## config.mk

```make
export PLATFORM = ihp-sg13g2
export DESIGN_NAME = dsram_axil_bridge
export DESIGN_NICKNAME = d
export VERILOG_FILES = /design/src/rtl/dsram_axil_bridge.sv
export SDC_FILE = /design/constraint.sdc
export NUM_CORES = 1
export LEC_CHECK = 0
export BUFFER_PORTS_ARGS = -buffer_cell sg13g2_buf_2
export CAP_MARGIN = 20
export CORE_MARGIN = 20
export CORE_UTILIZATION = 50
export DETAILED_ROUTE_END_ITERATION = 8
export PLACE_DENSITY = 0.92
export SLEW_MARGIN = 20
export SYNTH_ARGS = -nofsm -noshare
export SYNTH_HDL_FRONTEND = slang
export SYNTH_SLANG_ARGS = --single-unit
export TNS_END_PERCENT = 30
```

## constraint.sdc

```tcl
create_clock -name clk -period 3.36 [get_ports clk]
set_clock_uncertainty 0.2 [all_clocks]
set_input_delay 0.336 -clock clk [delete_from_list [all_inputs] [get_ports clk]]
set_output_delay 0.336 -clock clk [all_outputs]
set_load 0.01 [all_outputs]
```

## src/rtl/dsram_axil_bridge.sv

```systemverilog
// Converts single-cycle data-SRAM requests into AXI4-Lite read/write transactions,
// stalling the pipeline until each completes; includes a timeout and a sticky bus error.
module dsram_axil_bridge #(
   parameter int ADDR_W  = 32,
   parameter int TIMEOUT = 255
) (
   input  logic              clk,
   input  logic              rst,
   input  logic              dsram_e,
   input  logic              dsram_we,
   input  logic [63:0]       dsram_addr,
   input  logic [63:0]       dsram_wdata,
   input  logic [7:0]        dsram_sel,
   output logic [63:0]       dsram_rdata,
   output logic              stallreq_mem,
   output logic              bus_err,
   output logic              arvalid,
   input  logic              arready,
   output logic [ADDR_W-1:0] araddr,
   input  logic              rvalid,
   output logic              rready,
   input  logic [63:0]       rdata,
   input  logic [1:0]        rresp,
   output logic              awvalid,
   input  logic              awready,
   output logic [ADDR_W-1:0] awaddr,
   output logic              wvalid,
   input  logic              wready,
   output logic [63:0]       wdata,
   output logic [7:0]        wstrb,
   input  logic              bvalid,
   output logic              bready,
   input  logic [1:0]        bresp
);
   typedef enum logic [2:0] {IDLE, RD_A, RD_D, WR_AW, WR_B, DONE} state_t;

   // Abort fires on the edge that would bring the counter up to TIMEOUT.
   localparam logic [7:0] TMO_LAST = 8'(TIMEOUT - 1);

   state_t              state_reg, state_next;
   logic [7:0]          tmo_cnt_reg, tmo_cnt_next;
   logic [ADDR_W-1:0]   addr_reg, addr_next;
   logic [63:0]         wdata_reg, wdata_next;
   logic [7:0]          sel_reg, sel_next;
   logic [63:0]         dsram_rdata_reg, dsram_rdata_next;
   logic                arvalid_reg, arvalid_next;
   logic                rready_reg, rready_next;
   logic                awvalid_reg, awvalid_next;
   logic                wvalid_reg, wvalid_next;
   logic                bready_reg, bready_next;
   logic                aw_done_reg, aw_done_next;
   logic                w_done_reg, w_done_next;
   logic                bus_err_reg, bus_err_next;
   logic                aw_hs, w_hs, waiting;

   generate
      if (ADDR_W < 64) begin : g_unused_addr
         logic unused_addr_bits;
         assign unused_addr_bits = ^dsram_addr[63:ADDR_W];
      end
   endgenerate

   always_ff @(posedge clk) begin
      if (rst) begin
         state_reg       <= IDLE;
         tmo_cnt_reg     <= '0;
         dsram_rdata_reg <= '0;
         arvalid_reg     <= 1'b0;
         rready_reg      <= 1'b0;
         awvalid_reg     <= 1'b0;
         wvalid_reg      <= 1'b0;
         bready_reg      <= 1'b0;
         aw_done_reg     <= 1'b0;
         w_done_reg      <= 1'b0;
         bus_err_reg     <= 1'b0;
      end else begin
         state_reg       <= state_next;
         tmo_cnt_reg     <= tmo_cnt_next;
         dsram_rdata_reg <= dsram_rdata_next;
         arvalid_reg     <= arvalid_next;
         rready_reg      <= rready_next;
         awvalid_reg     <= awvalid_next;
         wvalid_reg      <= wvalid_next;
         bready_reg      <= bready_next;
         aw_done_reg     <= aw_done_next;
         w_done_reg      <= w_done_next;
         bus_err_reg     <= bus_err_next;
      end
   end

   // Request payload needs no reset; it is only observed while a valid is up.
   always_ff @(posedge clk) begin
      addr_reg  <= addr_next;
      wdata_reg <= wdata_next;
      sel_reg   <= sel_next;
   end

   always_comb begin
      state_next       = state_reg;
      tmo_cnt_next     = tmo_cnt_reg;
      addr_next        = addr_reg;
      wdata_next       = wdata_reg;
      sel_next         = sel_reg;
      dsram_rdata_next = dsram_rdata_reg;
      arvalid_next     = arvalid_reg;
      rready_next      = rready_reg;
      awvalid_next     = awvalid_reg;
      wvalid_next      = wvalid_reg;
      bready_next      = bready_reg;
      aw_done_next     = aw_done_reg;
      w_done_next      = w_done_reg;
      bus_err_next     = bus_err_reg;
      aw_hs            = awvalid_reg && awready;
      w_hs             = wvalid_reg && wready;
      waiting          = (state_reg != IDLE) && (state_reg != DONE);

      case (state_reg)
         IDLE: begin
            if (dsram_e) begin
               addr_next    = dsram_addr[ADDR_W-1:0];
               wdata_next   = dsram_wdata;
               sel_next     = dsram_sel;
               tmo_cnt_next = '0;
               aw_done_next = 1'b0;
               w_done_next  = 1'b0;
               if (dsram_we) begin
                  awvalid_next = 1'b1;
                  wvalid_next  = 1'b1;
                  state_next   = WR_AW;
               end else begin
                  arvalid_next = 1'b1;
                  state_next   = RD_A;
               end
            end
         end
         RD_A: begin
            if (arready) begin
               arvalid_next = 1'b0;
               rready_next  = 1'b1;
               state_next   = RD_D;
            end
         end
         RD_D: begin
            if (rvalid) begin
               dsram_rdata_next = rdata;
               rready_next      = 1'b0;
               if (rresp != 2'b00) bus_err_next = 1'b1;
               state_next       = DONE;
            end
         end
         WR_AW: begin
            if (aw_hs) begin
               awvalid_next = 1'b0;
               aw_done_next = 1'b1;
            end
            if (w_hs) begin
               wvalid_next = 1'b0;
               w_done_next = 1'b1;
            end
            if ((aw_done_reg || aw_hs) && (w_done_reg || w_hs)) begin
               bready_next = 1'b1;
               state_next  = WR_B;
            end
         end
         WR_B: begin
            if (bvalid) begin
               bready_next = 1'b0;
               if (bresp != 2'b00) bus_err_next = 1'b1;
               state_next  = DONE;
            end
         end
         DONE:    state_next = IDLE;
         default: state_next = IDLE;
      endcase

      // Timeout overrides whatever the bus did this cycle.
      if (waiting) begin
         tmo_cnt_next = tmo_cnt_reg + 8'd1;
         if (tmo_cnt_reg >= TMO_LAST) begin
            arvalid_next = 1'b0;
            rready_next  = 1'b0;
            awvalid_next = 1'b0;
            wvalid_next  = 1'b0;
            bready_next  = 1'b0;
            bus_err_next = 1'b1;
            state_next   = DONE;
            if (state_reg == RD_A || state_reg == RD_D) dsram_rdata_next = '0;
         end
      end
   end

   assign stallreq_mem = (state_reg == IDLE && dsram_e) ||
                         (state_reg != IDLE && state_reg != DONE);
   assign dsram_rdata  = dsram_rdata_reg;
   assign bus_err      = bus_err_reg;
   assign arvalid      = arvalid_reg;
   assign araddr       = addr_reg;
   assign rready       = rready_reg;
   assign awvalid      = awvalid_reg;
   assign awaddr       = addr_reg;
   assign wvalid       = wvalid_reg;
   assign wdata        = wdata_reg;
   assign wstrb        = sel_reg;
   assign bready       = bready_reg;
endmodule

```

## ihp-sg13g2_excerpts/config.mk

```make
# From ihp-sg13g2/config.mk (excerpt)
# The design's config.mk overrides what is set with ?=.
export DONT_USE_CELLS += \
sg13g2_lgcp_1 \
sg13g2_sighold \
sg13g2_slgcp_1 \
sg13g2_dfrbp_2
export IO_PLACER_V ?= Metal2
export IO_PLACER_H ?= Metal3
export CORE_MARGIN ?= 17.5
export PLACE_DENSITY ?= 0.65
export MIN_ROUTING_LAYER    ?= Metal2
export MAX_ROUTING_LAYER    ?= Metal5
```

## ihp-sg13g2_excerpts/tech.lef

```lef
# From ihp-sg13g2/lef/sg13g2_tech.lef (excerpt)
LAYER Metal2
  TYPE ROUTING ;
  DIRECTION VERTICAL ;
  PITCH 0.48 ;
  WIDTH 0.20 ;
END Metal2
LAYER Metal3
  TYPE ROUTING ;
  DIRECTION HORIZONTAL ;
  PITCH 0.42 ;
  WIDTH 0.20 ;
END Metal3
LAYER Metal4
  TYPE ROUTING ;
  DIRECTION VERTICAL ;
  PITCH 0.48 ;
  WIDTH 0.20 ;
END Metal4
LAYER Metal5
  TYPE ROUTING ;
  DIRECTION HORIZONTAL ;
  PITCH 0.42 ;
  WIDTH 0.20 ;
END Metal5
# From ihp-sg13g2/lef/sg13g2_stdcell.lef (excerpt)
SITE CoreSite
  CLASS CORE ;
  SIZE 0.48 BY 3.78 ;
END CoreSite
```

## ihp-sg13g2_excerpts/setRC.tcl

```tcl
# From ihp-sg13g2/setRC.tcl (excerpt)
# Resistance in kohm and capacitance in pF, per um of wire. Final timing uses extracted values instead.
set_layer_rc -layer Metal2 -resistance 2.53519E-03 -capacitance 1.69121E-04
set_layer_rc -layer Metal3 -resistance 1.54329E-03 -capacitance 1.82832E-04
set_layer_rc -layer Metal4 -resistance 6.31424E-04 -capacitance 1.66454E-04
set_layer_rc -layer Metal5 -resistance 6.84051E-04 -capacitance 8.57431E-05
set_wire_rc -signal -resistance 2.07259E-03 -capacitance 1.73072E-04
set_wire_rc -clock -resistance 2.48603E-03 -capacitance 1.44812E-04
```

## ihp-sg13g2_excerpts/cells.lib

```liberty
/* Parts of the Liberty data used for synthesis and timing (excerpt, values as in the source). It
   holds, for a selection of cell families, the type with the most total area after synthesis of the
   first run. Some cells of the worst setup path after synthesis of the first run are included.
   Delay tables are given for some arcs of that path, cut to the rows and columns near its slews and
   loads. Where several tables fit an arc's edges, the slowest sets its delay; tables that set no
   delay on this path are left out. The other tables are samples, cut to their first index points.
   Everything else is left out. */
/* ihp-sg13g2/lib/sg13g2_stdcell_typ_1p20V_25C.lib */
library (sg13g2_stdcell_typ_1p20V_25C) {
  delay_model : table_lookup;
  capacitive_load_unit (1,pf);
  leakage_power_unit : "1pW";
  time_unit : "1ns";
  voltage_unit : "1V";
  nom_temperature : 25;
  nom_voltage : 1.2;
  operating_conditions (sg13g2_stdcell_typ_1p20V_25C) {
    process : 1;
    temperature : 25;
    voltage : 1.2;
  }
  lu_table_template (TIMING_DELAY_7x7ds1) {
    variable_1 : input_net_transition;
    variable_2 : total_output_net_capacitance;
  }
  power_lut_template (passive_POWER_7x1ds1) {
    variable_1 : input_transition_time;
  }
  cell (sg13g2_and2_2) {
    area : 10.8864;
    pin (X) {
      direction : "output";
      function : "(A*B)";
      timing () {
        related_pin : "B";
        timing_sense : positive_unate;
        timing_type : combinational;
        cell_rise (TIMING_DELAY_7x7ds1) {
          index_1 ("0.0186, 0.0966, 0.174");
          index_2 ("0.001, 0.0468, 0.078");
          values ( \
            "0.0863817, 0.164218, 0.208246", \
            "0.119986, 0.198528, 0.24261", \
            "0.144608, 0.224905, 0.269037" \
          );
        }
      }
    }
    pin (A) {
      direction : "input";
      capacitance : 0.00253864;
      rise_capacitance : 0.00254264;
      fall_capacitance : 0.00253463;
    }
    pin (B) {
      direction : "input";
      capacitance : 0.00255322;
      rise_capacitance : 0.00261141;
      fall_capacitance : 0.00249503;
    }
  }
  cell (sg13g2_buf_16) {
    area : 45.36;
    pin (X) {
      direction : "output";
      function : "A";
      timing () {
        related_pin : "A";
        timing_sense : positive_unate;
        timing_type : combinational;
        cell_rise (TIMING_DELAY_7x7ds1) {
          index_1 ("0.0186, 0.0966, 0.174");
          index_2 ("0.001, 0.3744, 0.624");
          values ( \
            "0.0559696, 0.129942, 0.174003", \
            "0.09361, 0.168776, 0.212744", \
            "0.118026, 0.195208, 0.238981" \
          );
        }
      }
    }
    pin (A) {
      direction : "input";
      capacitance : 0.0170499;
      rise_capacitance : 0.0173358;
      fall_capacitance : 0.016764;
    }
  }
  cell (sg13g2_dfrbpq_1) {
    area : 48.9888;
    cell_leakage_power : 510.516;
    pin (Q) {
      direction : "output";
      function : "IQ";
    }
    pin (CLK) {
      direction : "input";
      capacitance : 0.00276968;
      rise_capacitance : 0.00296935;
      fall_capacitance : 0.00253673;
      internal_power () {
        rise_power (passive_POWER_7x1ds1) {
          index_1 ("0.0186, 0.0966, 0.174");
          values ( \
            "0.0110468, 0.0106605, 0.0106869" \
          );
        }
      }
    }
    pin (D) {
      direction : "input";
      capacitance : 0.00141962;
      rise_capacitance : 0.00140953;
      fall_capacitance : 0.00142972;
    }
    pin (RESET_B) {
      direction : "input";
      capacitance : 0.00508666;
      rise_capacitance : 0.00509659;
      fall_capacitance : 0.00507838;
    }
    ff (IQ,IQN) {
      clear : "RESET_B'";
      clocked_on : "CLK";
      next_state : "D";
    }
  }
  cell (sg13g2_mux2_1) {
    area : 18.144;
    cell_leakage_power : 246.339;
    pin (X) {
      direction : "output";
      function : "(!S*A0)+(S*A1)";
      timing () {
        related_pin : "S";
        timing_sense : negative_unate;
        timing_type : combinational;
        when : "(A0 * !A1)";
        cell_fall (TIMING_DELAY_7x7ds1) {
          index_1 ("0.0186, 0.0966");
          index_2 ("0.001, 0.0234");
          values ( \
            "0.138607, 0.204684", \
            "0.171992, 0.237997" \
          );
        }
      }
    }
    pin (A0) {
      direction : "input";
      capacitance : 0.00278055;
      rise_capacitance : 0.00282301;
      fall_capacitance : 0.00273808;
    }
    pin (A1) {
      direction : "input";
      capacitance : 0.00288461;
      rise_capacitance : 0.0029269;
      fall_capacitance : 0.00284232;
    }
    pin (S) {
      direction : "input";
      capacitance : 0.00505031;
      rise_capacitance : 0.00509659;
      fall_capacitance : 0.00500403;
    }
  }
  cell (sg13g2_nand2_1) {
    area : 7.2576;
    cell_leakage_power : 81.2456;
    pin (Y) {
      direction : "output";
      function : "!(A*B)";
    }
    pin (A) {
      direction : "input";
      capacitance : 0.00288593;
      rise_capacitance : 0.00292764;
      fall_capacitance : 0.00284422;
    }
    pin (B) {
      direction : "input";
      capacitance : 0.00297812;
      rise_capacitance : 0.00309603;
      fall_capacitance : 0.0028602;
    }
  }
  cell (sg13g2_nor2b_2) {
    area : 12.7008;
    pin (Y) {
      direction : "output";
      function : "!(A+!B_N)";
      timing () {
        related_pin : "B_N";
        timing_sense : positive_unate;
        timing_type : combinational;
        cell_rise (TIMING_DELAY_7x7ds1) {
          index_1 ("0.0186, 0.0966");
          index_2 ("0.001, 0.0468");
          values ( \
            "0.0785573, 0.213982", \
            "0.116584, 0.252127" \
          );
        }
      }
    }
    pin (A) {
      direction : "input";
      capacitance : 0.00567165;
      rise_capacitance : 0.00582798;
      fall_capacitance : 0.00551533;
    }
    pin (B_N) {
      direction : "input";
      capacitance : 0.00268047;
      rise_capacitance : 0.00272502;
      fall_capacitance : 0.00263592;
    }
  }
}
```

# Use of the excerpt's cells after synthesis of the first run
# synth_cells_by_type
lib_cell	count	total_area_um2
dfrbpq_1	187	9160.9
mux2_1	107	1941.4
nand2_1	139	1008.8
buf_16	4	181.4
nor2b_2	1	12.7
and2_2	1	10.9
other types (27)	230	2436.6
total	669	14752.7

# Worst setup path after synthesis of the first run, arc by arc
# No wires, ideal clock.
# synth_path_start
kind	input to register
input_arrival_ns	0.3360
# synth_path_arcs
lib_cell	arc	edge_in_out	input_transition_ns	fanout	load_pF	arc_delay_ns
nor2b_2	B_N -> Y	rise -> rise	0.0000	5	0.0180	0.1197
and2_2	B -> X	rise -> rise	0.0936	1	0.0173	0.1467
buf_16	A -> X	rise -> rise	0.0560	9	0.0870	0.0912
buf_16	A -> X	rise -> rise	0.0368	10	0.0676	0.0780
buf_16	A -> X	rise -> rise	0.0314	10	0.0510	0.0721
mux2_1	S -> X	rise -> fall	0.0271	1	0.0014	0.1435
# synth_path_end
arrival_ns	0.9872
required_ns	3.0382
path_slack_ns	2.0510

==> results.md, run 1 <==
- Finished Layout Cells: 1446
- Design area: 0.02321 mm^2
- Most common cell after layout, fill and taps aside: buf_2
- Count of hold-fix buffers inserted at cts: 170
- DRT iter0 DRCs: 779
- Routed Antenna Nets: 0
- Pint: 6466 uW
- Min Hold Slack: 27.77 ps
- Largest net degree at the start of global routing: 17
- Max cap viols: 0
- Initial antenna violation count: 0
- First-pass GRT wire length: 73460 um
- Port bufs: 387
- Max-slew violation total from the final report: 0
- Kind of critical path: reg2reg
- Drt first pass iters: 5
- Synth Register Bits: 187
- Worst-case clock buffer depth: 3
- Combinational Power Share: 0.246
- Measured slew at the worst slew-check pin: 308.0 ps
- Setup violators final: 0
- Final GP Congestion: 0.6105
- Worst setup SP type: flop
- Setup TNS: 0 ps
- Lkg Pwr: 0.5833 uW
- Share of cells above drive strength 1: 0.3071
- Worst-path clk slew: 30 ps
- Die area: 0.04485 mm^2
- Vias: 8547
- Tcrit/Tclk final: 0.6499
- Net Sw Frac: 0.2521
- Via density: 5.911
- Skew-Pair Late Insertion Delay: 370 ps
- Avg Cell Area, Syn: 22.05 um^2
- Row count: 44
- RSZ-0062 raised after global routing: false
- Placed instance count: 1222
- Diodes inserted: 0
- Final WS setup: 1176 ps
- DIE WIDTH: 211.8 um
- Pins over their fanout limit: 1
- Global route overflow: 0
- Fillers: 879
- Flip-flop and latch area: 0.009161 mm^2
- CP required: 3370 ps
- Sequential share of power: 0.501
- CP max FO: 8
- Post-CTS setup buffer count: 0
- DP HPWL: 30670 um
- CORE AREA: 0.02850 mm^2
- DR WL/cell: 36.12 um
- Area grow syn2layout: 57.34%
- Netlist cell types: 33
- Outcome: finished with violations
- Clock Tree Root: buf_8
- All-layer global routing usage: 0.1509
- Cells after Synth: 669
- Most frequent cells in the layout: buf_2, dfrbpq_1, tiehi
- CTS tree: built
- Final Hold Fails: 0
- Post-cts sizing count: 0
- Die height: 211.8 um
- Tap Count: 0
- Clock share of power: 0.252
- Vias in the first global route: 8274
- Sink Count: 187
- Violated checks: max-fanout violations
- Power Dens Cells: 372.5 mW/mm^2
- Cell Area, Placed: 0.01890 mm^2
- Multi-input gate area: 0.004443 mm^2
- Mapped Area: 0.01475 mm^2
- # H-tree levels: 5
- Sequential fraction of the synthesis area: 0.6210
- Switching pwr: 2180 uW
- DRT Wirelength: 52240 um
- Min-Delay Path Class: in2reg
- F_max: 458.0 MHz
- VDD IR max: 6002 uV
- Starting density of the core: 0.5176
- Syn. warnings: 1
- Nets: 1656
- Relative slew margins: 0.8772
- Post-route DRC: 0
- Place WS: 1354 ps
- Final worst path period need: 2184 ps
- CTS buffer count: 49
- Boundary Pins: 420
- Critical Path Sink Type: flop
- Worst EP arrival: 2190 ps
power by group through the flow:
stage               clock network, uW  logic (uW)  registers, uW
floorplan                           0        1020           4330
global placement                    0        1810           4250
detailed placement                  0        1860           4290
CTS                              2130        2020           4270
global route                     2280        2240           4380
finish                           2180        2130           4340
stage by stage:
step	power, uW	util
5_1_grt	8899	0.8144
4_1_cts	8414	0.8144
3_3_place_gp	6062	0.6633
2_1_floorplan	5346	-
6_report	8646	0.8144
3_5_place_dp	6147	0.6633
cells in the mapped netlist:
cell type  number  area, um^2
buf_8          23       542.5
nor2_1          9       65.32
inv_1           7       38.10
buf_1          35       254.0
dfrbpq_1      187        9161
nor2b_2         1       12.70
or2_1           2       18.14
a21o_1          2       25.40
nor3_1          2       18.14
a21oi_1        72       653.2
nor2b_1        10       90.72
nand3_1         8       72.58
nand2_2         1       10.89
and2_2          1       10.89
or3_1           4       50.80
nand4_1         6       65.32
a22oi_1         4       43.39
or4_1           1       14.52
buf_4           3       43.55
nand2_1       139        1009
a221oi_1        5       72.58
mux2_1        107        1941
nand3b_1        1       12.70
and4_1          1       14.52
tiehi           1       7.258
and2_1          7       63.50
buf_16          4       181.4
a21oi_2         2       29.03
o21ai_1        12       108.9
nor3_2          1       16.33
nor2_2          1       10.89
buf_2           9       81.65
and3_1          1       12.70
cells by family after synthesis:
| kind of cell | share of synthesized area |
|---|---|
| AOI/OAI and AO/OA | 0.06321 |
| DFF | 0.6210 |
| muxes | 0.1316 |
| buffers and inverters | 0.07736 |
| other | 0.0004919 |
| and+or+nand+nor | 0.1064 |
metal layers:
metal / wire length [um] / vias to the layer above / global-route usage / share of wire
Metal1: - / 3749 / - / -
Metal5: 2 / - / 0 / 0.000038
Metal4: 4290 / 2 / 0.01435 / 0.082
Metal2: 29430 / 4254 / 0.4387 / 0.56
Metal3: 18510 / 542 / 0.1826 / 0.35
critical path, stage by stage, from the launching register on:
cell,delay (ps)
dfrbpq_1,230
nor2_2,180
and2_1,260
buf_2,190
buf_1,190
buf_1,200
buf_1,200
nand2_1,190
a21oi_1,190
area by class of cell:
| type | count | area share |
|---|---|---|
| clock buffers | 49 | 0.06480 |
| clock inverters | 5 | 0.001173 |
| inverters | 7 | 0.001642 |
| multi-input cells | 400 | 0.1914 |
| flip-flops and latches | 187 | 0.3947 |
| tie cells | 187 | 0.05847 |
| repair buffers | 611 | 0.2878 |
final timing paths:
kind / start / to / slack, ps / cells after the start
worst min register to register: dsram_rdata[30]$_SDFF_PP0_ / dsram_rdata[30]$_SDFF_PP0_ / 100 / 2
worst max register to register: state_reg[2]$_SDFF_PP0_ / dsram_rdata[57]$_SDFF_PP0_ / 1180 / 8
worst max-delay path: state_reg[2]$_SDFF_PP0_ / dsram_rdata[57]$_SDFF_PP0_ / 1180 / 8
worst min-delay path: bresp[1] / bus_err$_SDFF_PP0_ / 30 / 3
No activity file was read; power rests on OpenSTA's default activity.
==> run 2, diff against run 1 <==
Settings changed: CORE_UTILIZATION 50 to 48, PLACE_DENSITY 0.92 to 0.89.
Clock period 3.36 ns to 2.13 ns, I/O delays scaled along.
==> results.md, run 2 (synthesis results as in run 1) <==
- Count of hold-fix buffers inserted at cts: 180
- Largest net degree at the start of global routing: 17
- Place WS: 311.2 ps
- Final worst path period need: 1994 ps
- Cell-by-cell trace of the critical path: buf_1 > nor2b_2 > and2_2 > nand3_1 > dlygate4sd3_1 > o21ai_1 > dlygate4sd3_1
- VDD IR max: 7340 uV
- Crit path max-delay cell type: dlygate4sd3_1
- Measured slew at the worst slew-check pin: 383.0 ps
- Sink Count: 187
- Most common cell after layout, fill and taps aside: buf_2
- Die height: 215.3 um
- # H-tree levels: 5
- Critical Path Sink Type: flop
- Drt first pass iters: 5
- Die area: 0.04636 mm^2
- Tap Count: 0
- DR WL/cell: 35.88 um
- Worst-case clock buffer depth: 3
- Most frequent cells in the layout: buf_2, dfrbpq_1, tiehi
- Post-CTS setup buffer count: 0
- Initial antenna violation count: 0
- CORE AREA: 0.02972 mm^2
- Pins over their fanout limit: 1
- Diodes inserted: 0
- DIE WIDTH: 215.3 um
- DRT iter0 DRCs: 760
- Worst path max stage delay: 410 ps
- Top delay family on crit path: buffers and inverters
- Max cap viols: 0
- CTS tree: built
- Global route overflow: 0
- DP HPWL: 30880 um
- Skew-Pair Late Insertion Delay: 360 ps
- RSZ-0062 raised after global routing: false
- Share of cells above drive strength 1: 0.3096
- Post-route DRC: 0
- Max-slew violation total from the final report: 0
- Setup violators final: 0
- CP max FO: 8
- Kind of critical path: reg2reg
- Lkg Pwr: 0.6474 uW
- Finished Layout Cells: 1463
- Nets: 1673
- Port bufs: 387
- Setup TNS: 0 ps
- CTS buffer count: 49
- Critical path buffer and inverter count: 3
- DRT Wirelength: 52490 um
- F_max: 501.4 MHz
- Violated checks: max-fanout violations
- Via density: 5.727
- Min-Delay Path Class: in2reg
- Worst-path clk slew: 30 ps
- All-layer global routing usage: 0.1454
- Relative slew margins: 0.8473
- Tcrit/Tclk final: 0.9364
- Final Hold Fails: 0
- Cell mode on critical path: dlygate4sd3_1
- Power Dens Cells: 581.7 mW/mm^2
- Core Util, Final: 0.7893
- Final WS setup: 135.5 ps
- Boundary Pins: 420
- Final GP Congestion: 0.6127
- Vias in the first global route: 8291
- Worst EP arrival: 2040 ps
- Starting density of the core: 0.4964
- First-pass GRT wire length: 72550 um
- Area grow syn2layout: 59.00%
- Vias: 8378
- Clock Tree Root: buf_8
- CP required: 2180 ps
- Row count: 45
- Placed instance count: 1229
- Post-cts sizing count: 0
- Routed Antenna Nets: 0
- Outcome: finished with violations
- Worst setup SP type: flop
run 2: metal layers:
layer,GRT usage,up-vias,wire [um]
Metal5,0,-,2
Metal4,0.01896,2,4348
Metal3,0.1809,525,18930
Metal2,0.4101,4069,29210
Metal1,-,3782,-
run 2: report_power, final:
part	internal, uW	switching, uW
clock	2240	1220
sequential	6250	577
combinational	1740	1620
run 2: tightest hold or removal path, cell delays in order:
cell	delay (ps)
buf_2	60
nor2b_2	160
a221oi_1	110
run 2: metrics by stage:
stage	hold slack, ps	cell area [um^2]	total power (uW)
6_report	19.56	23460	13640
5_1_grt	9.941	23460	14070
4_1_cts	3.189	23460	13320
3_5_place_dp	86.44	18990	9689
3_3_place_gp	83.12	18980	9588
2_1_floorplan	69.71	16100	8434
run 2: final timing paths:
| check | start | end | slack [ps] | cells past startpoint |
|---|---|---|---|---|
| max | state_reg[1]$_SDFF_PP0_ | state_reg[1]$_SDFF_PP0_ | 140 | 7 |
| min | dsram_e | tmo_cnt_reg[4]$_SDFFE_PP0P_ | 20 | 3 |
| max reg2reg | state_reg[1]$_SDFF_PP0_ | state_reg[1]$_SDFF_PP0_ | 140 | 7 |
| min reg2reg | dsram_rdata[12]$_SDFF_PP0_ | dsram_rdata[12]$_SDFF_PP0_ | 100 | 2 |
run 2: area by class of cell:
| type | count | area [um^2] |
|---|---|---|
| clock buffer | 49 | 1504 |
| fill | 962 | 6263 |
| clock inverter | 5 | 27.22 |
| timing repair buffer | 628 | 6926 |
| tie | 187 | 1357 |
| inverter | 7 | 38.10 |
| multi-input combinational | 400 | 4443 |
| sequential | 187 | 9161 |
==> run 3, diff against run 2 <==
Settings changed: ABC_AREA from default to 1, CORE_UTILIZATION 48 to 44, PLACE_DENSITY 0.89 to 0.86.
Clock period 2.13 ns to 1.6 ns, I/O delays scaled along.
==> results.md, run 3 <==
- CTS buffer count: 49
- Share of cells above drive strength 1: 0.3588
- CTS tree: built
- Sequential share of power: 0.521
- Final WS setup: 53.08 ps
- Clock Tree Root: buf_8
- Area grow syn2layout: 58.88%
- Cell count along the critical path: 8
- CP max FO: 8
- Yosys top cell area share: 0.6102
- Switching pwr: 2971 uW
- Post-route DRC: 0
- Final GP Congestion: 0.6307
- Min-Delay Path Class: reg2reg
- Commonest cells post-synth: dfrbpq_1, mux2_1, a21oi_1
- Cells after Synth: 675
- Nets: 1690
- Vias: 7859
- Pint: 11570 uW
- WL Metal3: 20900 um
- CORE AREA: 0.03344 mm^2
- Leading post-synthesis cells by cell area: dfrbpq_1, mux2_1, a21oi_1, nor2_2, nor2b_1
- Worst EP arrival: 1600 ps
- Routed Antenna Nets: 0
- Net Sw Frac: 0.2044
- Clock share of power: 0.307
- Top delay family on crit path: buffers and inverters
- RSZ-0062 raised after global routing: false
- Kind of critical path: reg2reg
- Critical path buffer and inverter count: 3
- Setup TNS: 0 ps
- Crit path max-delay cell type: dlygate4sd3_1
- Skew-Pair Late Insertion Delay: 380 ps
- Die area: 0.05050 mm^2
- Place WS: 58.22 ps
- Starting density of the core: 0.4489
- Setup violators final: 0
- DIE WIDTH: 224.7 um
- Metal4 wire length: 2509 um
- Worst-path clk slew: 30 ps
- First-pass GRT wire length: 68640 um
- Count leader, synth: dfrbpq_1
- Global route overflow: 0
- Tap Count: 0
- Critical Path Sink Type: flop
- VDD IR max: 7871 uV
- DP HPWL: 28760 um
- F_max: 646.4 MHz
- DR WL/cell: 31.85 um
- Tot Pwr: 14540 uW
- Ys flop type: dfrbpq_1
- Final worst path period need: 1547 ps
- Sink Count: 187
- Worst r2r path cells: 8
- Lkg Pwr: 0.8580 uW
- Row count: 48
- Initial antenna violation count: 0
- Dominant cell type by area after synthesis: dfrbpq_1
- Final Hold Fails: 0
- # H-tree levels: 5
- Most common cell after layout, fill and taps aside: buf_2
- Worst setup SP type: flop
- Power Dens Cells: 609.5 mW/mm^2
- Measured slew at the worst slew-check pin: 284.4 ps
- Most frequent cells in the layout: buf_2, dfrbpq_1, tiehi
- Top sig layer: Metal5
- Vias in the first global route: 8240
- Diodes inserted: 0
- Cell-by-cell trace of the critical path: nor2_2 > nand2_2 > nor2b_2 > buf_2 > inv_1 > a22oi_1 > nor2_1 > dlygate4sd3_1
- Boundary Pins: 420
- Combinational Power Share: 0.172
- Syn. warnings: 1
- DRT iter0 DRCs: 485
- Max cap viols: 0
- Via density: 5.310
- Outcome: finished with violations
- Mapped Area: 0.01501 mm^2
- Port bufs: 387
- Sequential fraction of the synthesis area: 0.6102
- DRT Wirelength: 47140 um
- CP required: 1660 ps
- Max-slew violation total from the final report: 0
- Avg Cell Area, Syn: 22.24 um^2
- Tcrit/Tclk final: 0.9668
- Relative slew margins: 0.8866
- Hold Crit Depth: 2
- All-layer global routing usage: 0.1215
- Metal2 Wirelength: 23720 um
- Post-CTS setup buffer count: 0
- Worst path max stage delay: 370 ps
- Largest net degree at the start of global routing: 17
- Drt first pass iters: 4
- Pins over their fanout limit: 1
- Die height: 224.7 um
- Netlist cell types: 26
- Violated checks: max-fanout violations
- Synth Register Bits: 187
- Worst-case clock buffer depth: 3
-- run 3: cell types whose count changed after synthesis, sizes merged, moves of 3 or more --
| cell | change |
|---|---|
| nand2 | -103 |
| nor2 | +79 |
| nor2b | +58 |
| inv | +12 |
| and2 | -8 |
| buf | -7 |
| nand4 | -6 |
| a221oi | -5 |
| o21ai | -5 |
| nand2b | +4 |
| nand3 | -4 |
| or3 | -4 |
| mux2 | -3 |
| nor3 | +3 |
-- run 3: stage by stage --
| stage | instances | hold WS [ps] | utilization | instance area (um^2) |
|---|---|---|---|---|
| 3_5_place_dp | 1241 | 103.1 | 0.5771 | 19300 |
| 5_1_grt | 1480 | 72.97 | 0.7133 | 23850 |
| 2_1_floorplan | 861 | 81.08 | - | 16360 |
| 4_1_cts | 1480 | 107.2 | 0.7132 | 23850 |
| 3_3_place_gp | 1240 | 99.57 | 0.5769 | 19290 |
| 6_report | 1480 | 110.2 | 0.7133 | 23850 |
-- run 3: tightest hold or removal path, cell delays in order, from the launching register on --
cell	delay, ps
dfrbpq_1	190
a21oi_1	50
nor2_1	40
-- run 3: cells by family after synthesis --
group / Yosys count / synth area share
and+or+nand+nor: 210 / 0.1293
DFF: 187 / 0.6102
muxes: 104 / 0.1257
AOI/OAI and AO/OA: 86 / 0.05244
buffers and inverters: 86 / 0.08097
xor gates and xnor gates: 1 / 0.0009668
other: 1 / 0.0004834
-- run 3: routing by layer --
metal,GRT usage,up-vias
Metal1,-,3777
Metal3,0.1883,312
Metal2,0.3004,3768
Metal4,0.01116,2
Metal5,0,-
-- run 3: power by group through the flow --
stage | sequential (uW) | combinational [uW] | clock (uW)
6_report | 7580 | 2500 | 4470
2_1_floorplan | 7640 | 1040 | 0
5_1_grt | 7620 | 2640 | 4730
3_3_place_gp | 7520 | 2010 | 0
3_5_place_dp | 7550 | 2040 | 0
4_1_cts | 7510 | 2370 | 4470
-- run 3: path summary, 6_finish.rpt --
check | start | to | slack (ps)
max | state_reg[2]$_SDFF_PP0_ | aw_done_reg$_SDFFE_PP0P_ | 50
min | tmo_cnt_reg[1]$_SDFFE_PP0P_ | tmo_cnt_reg[1]$_SDFFE_PP0P_ | 110
max reg2reg | state_reg[2]$_SDFF_PP0_ | aw_done_reg$_SDFFE_PP0P_ | 50
min reg2reg | tmo_cnt_reg[1]$_SDFFE_PP0P_ | tmo_cnt_reg[1]$_SDFFE_PP0P_ | 110
-- run 3: layout make-up --
class / count / area, um^2
inverters: 19 / 110.7
tie cells: 187 / 1357
clock inverters: 5 / 27.22
multi-input cells: 401 / 4630
clock buffers: 49 / 1504
repair buffers: 632 / 7063
fillers: 1284 / 9589
flip-flops and latches: 187 / 9161
-- run 3: timing repair --
item                       4_1_cts  5_1_grt
gates resized for setup          0        1
hold endpoints to repair       186        0
hold buffers                   185        0
setup endpoints to repair        0        3
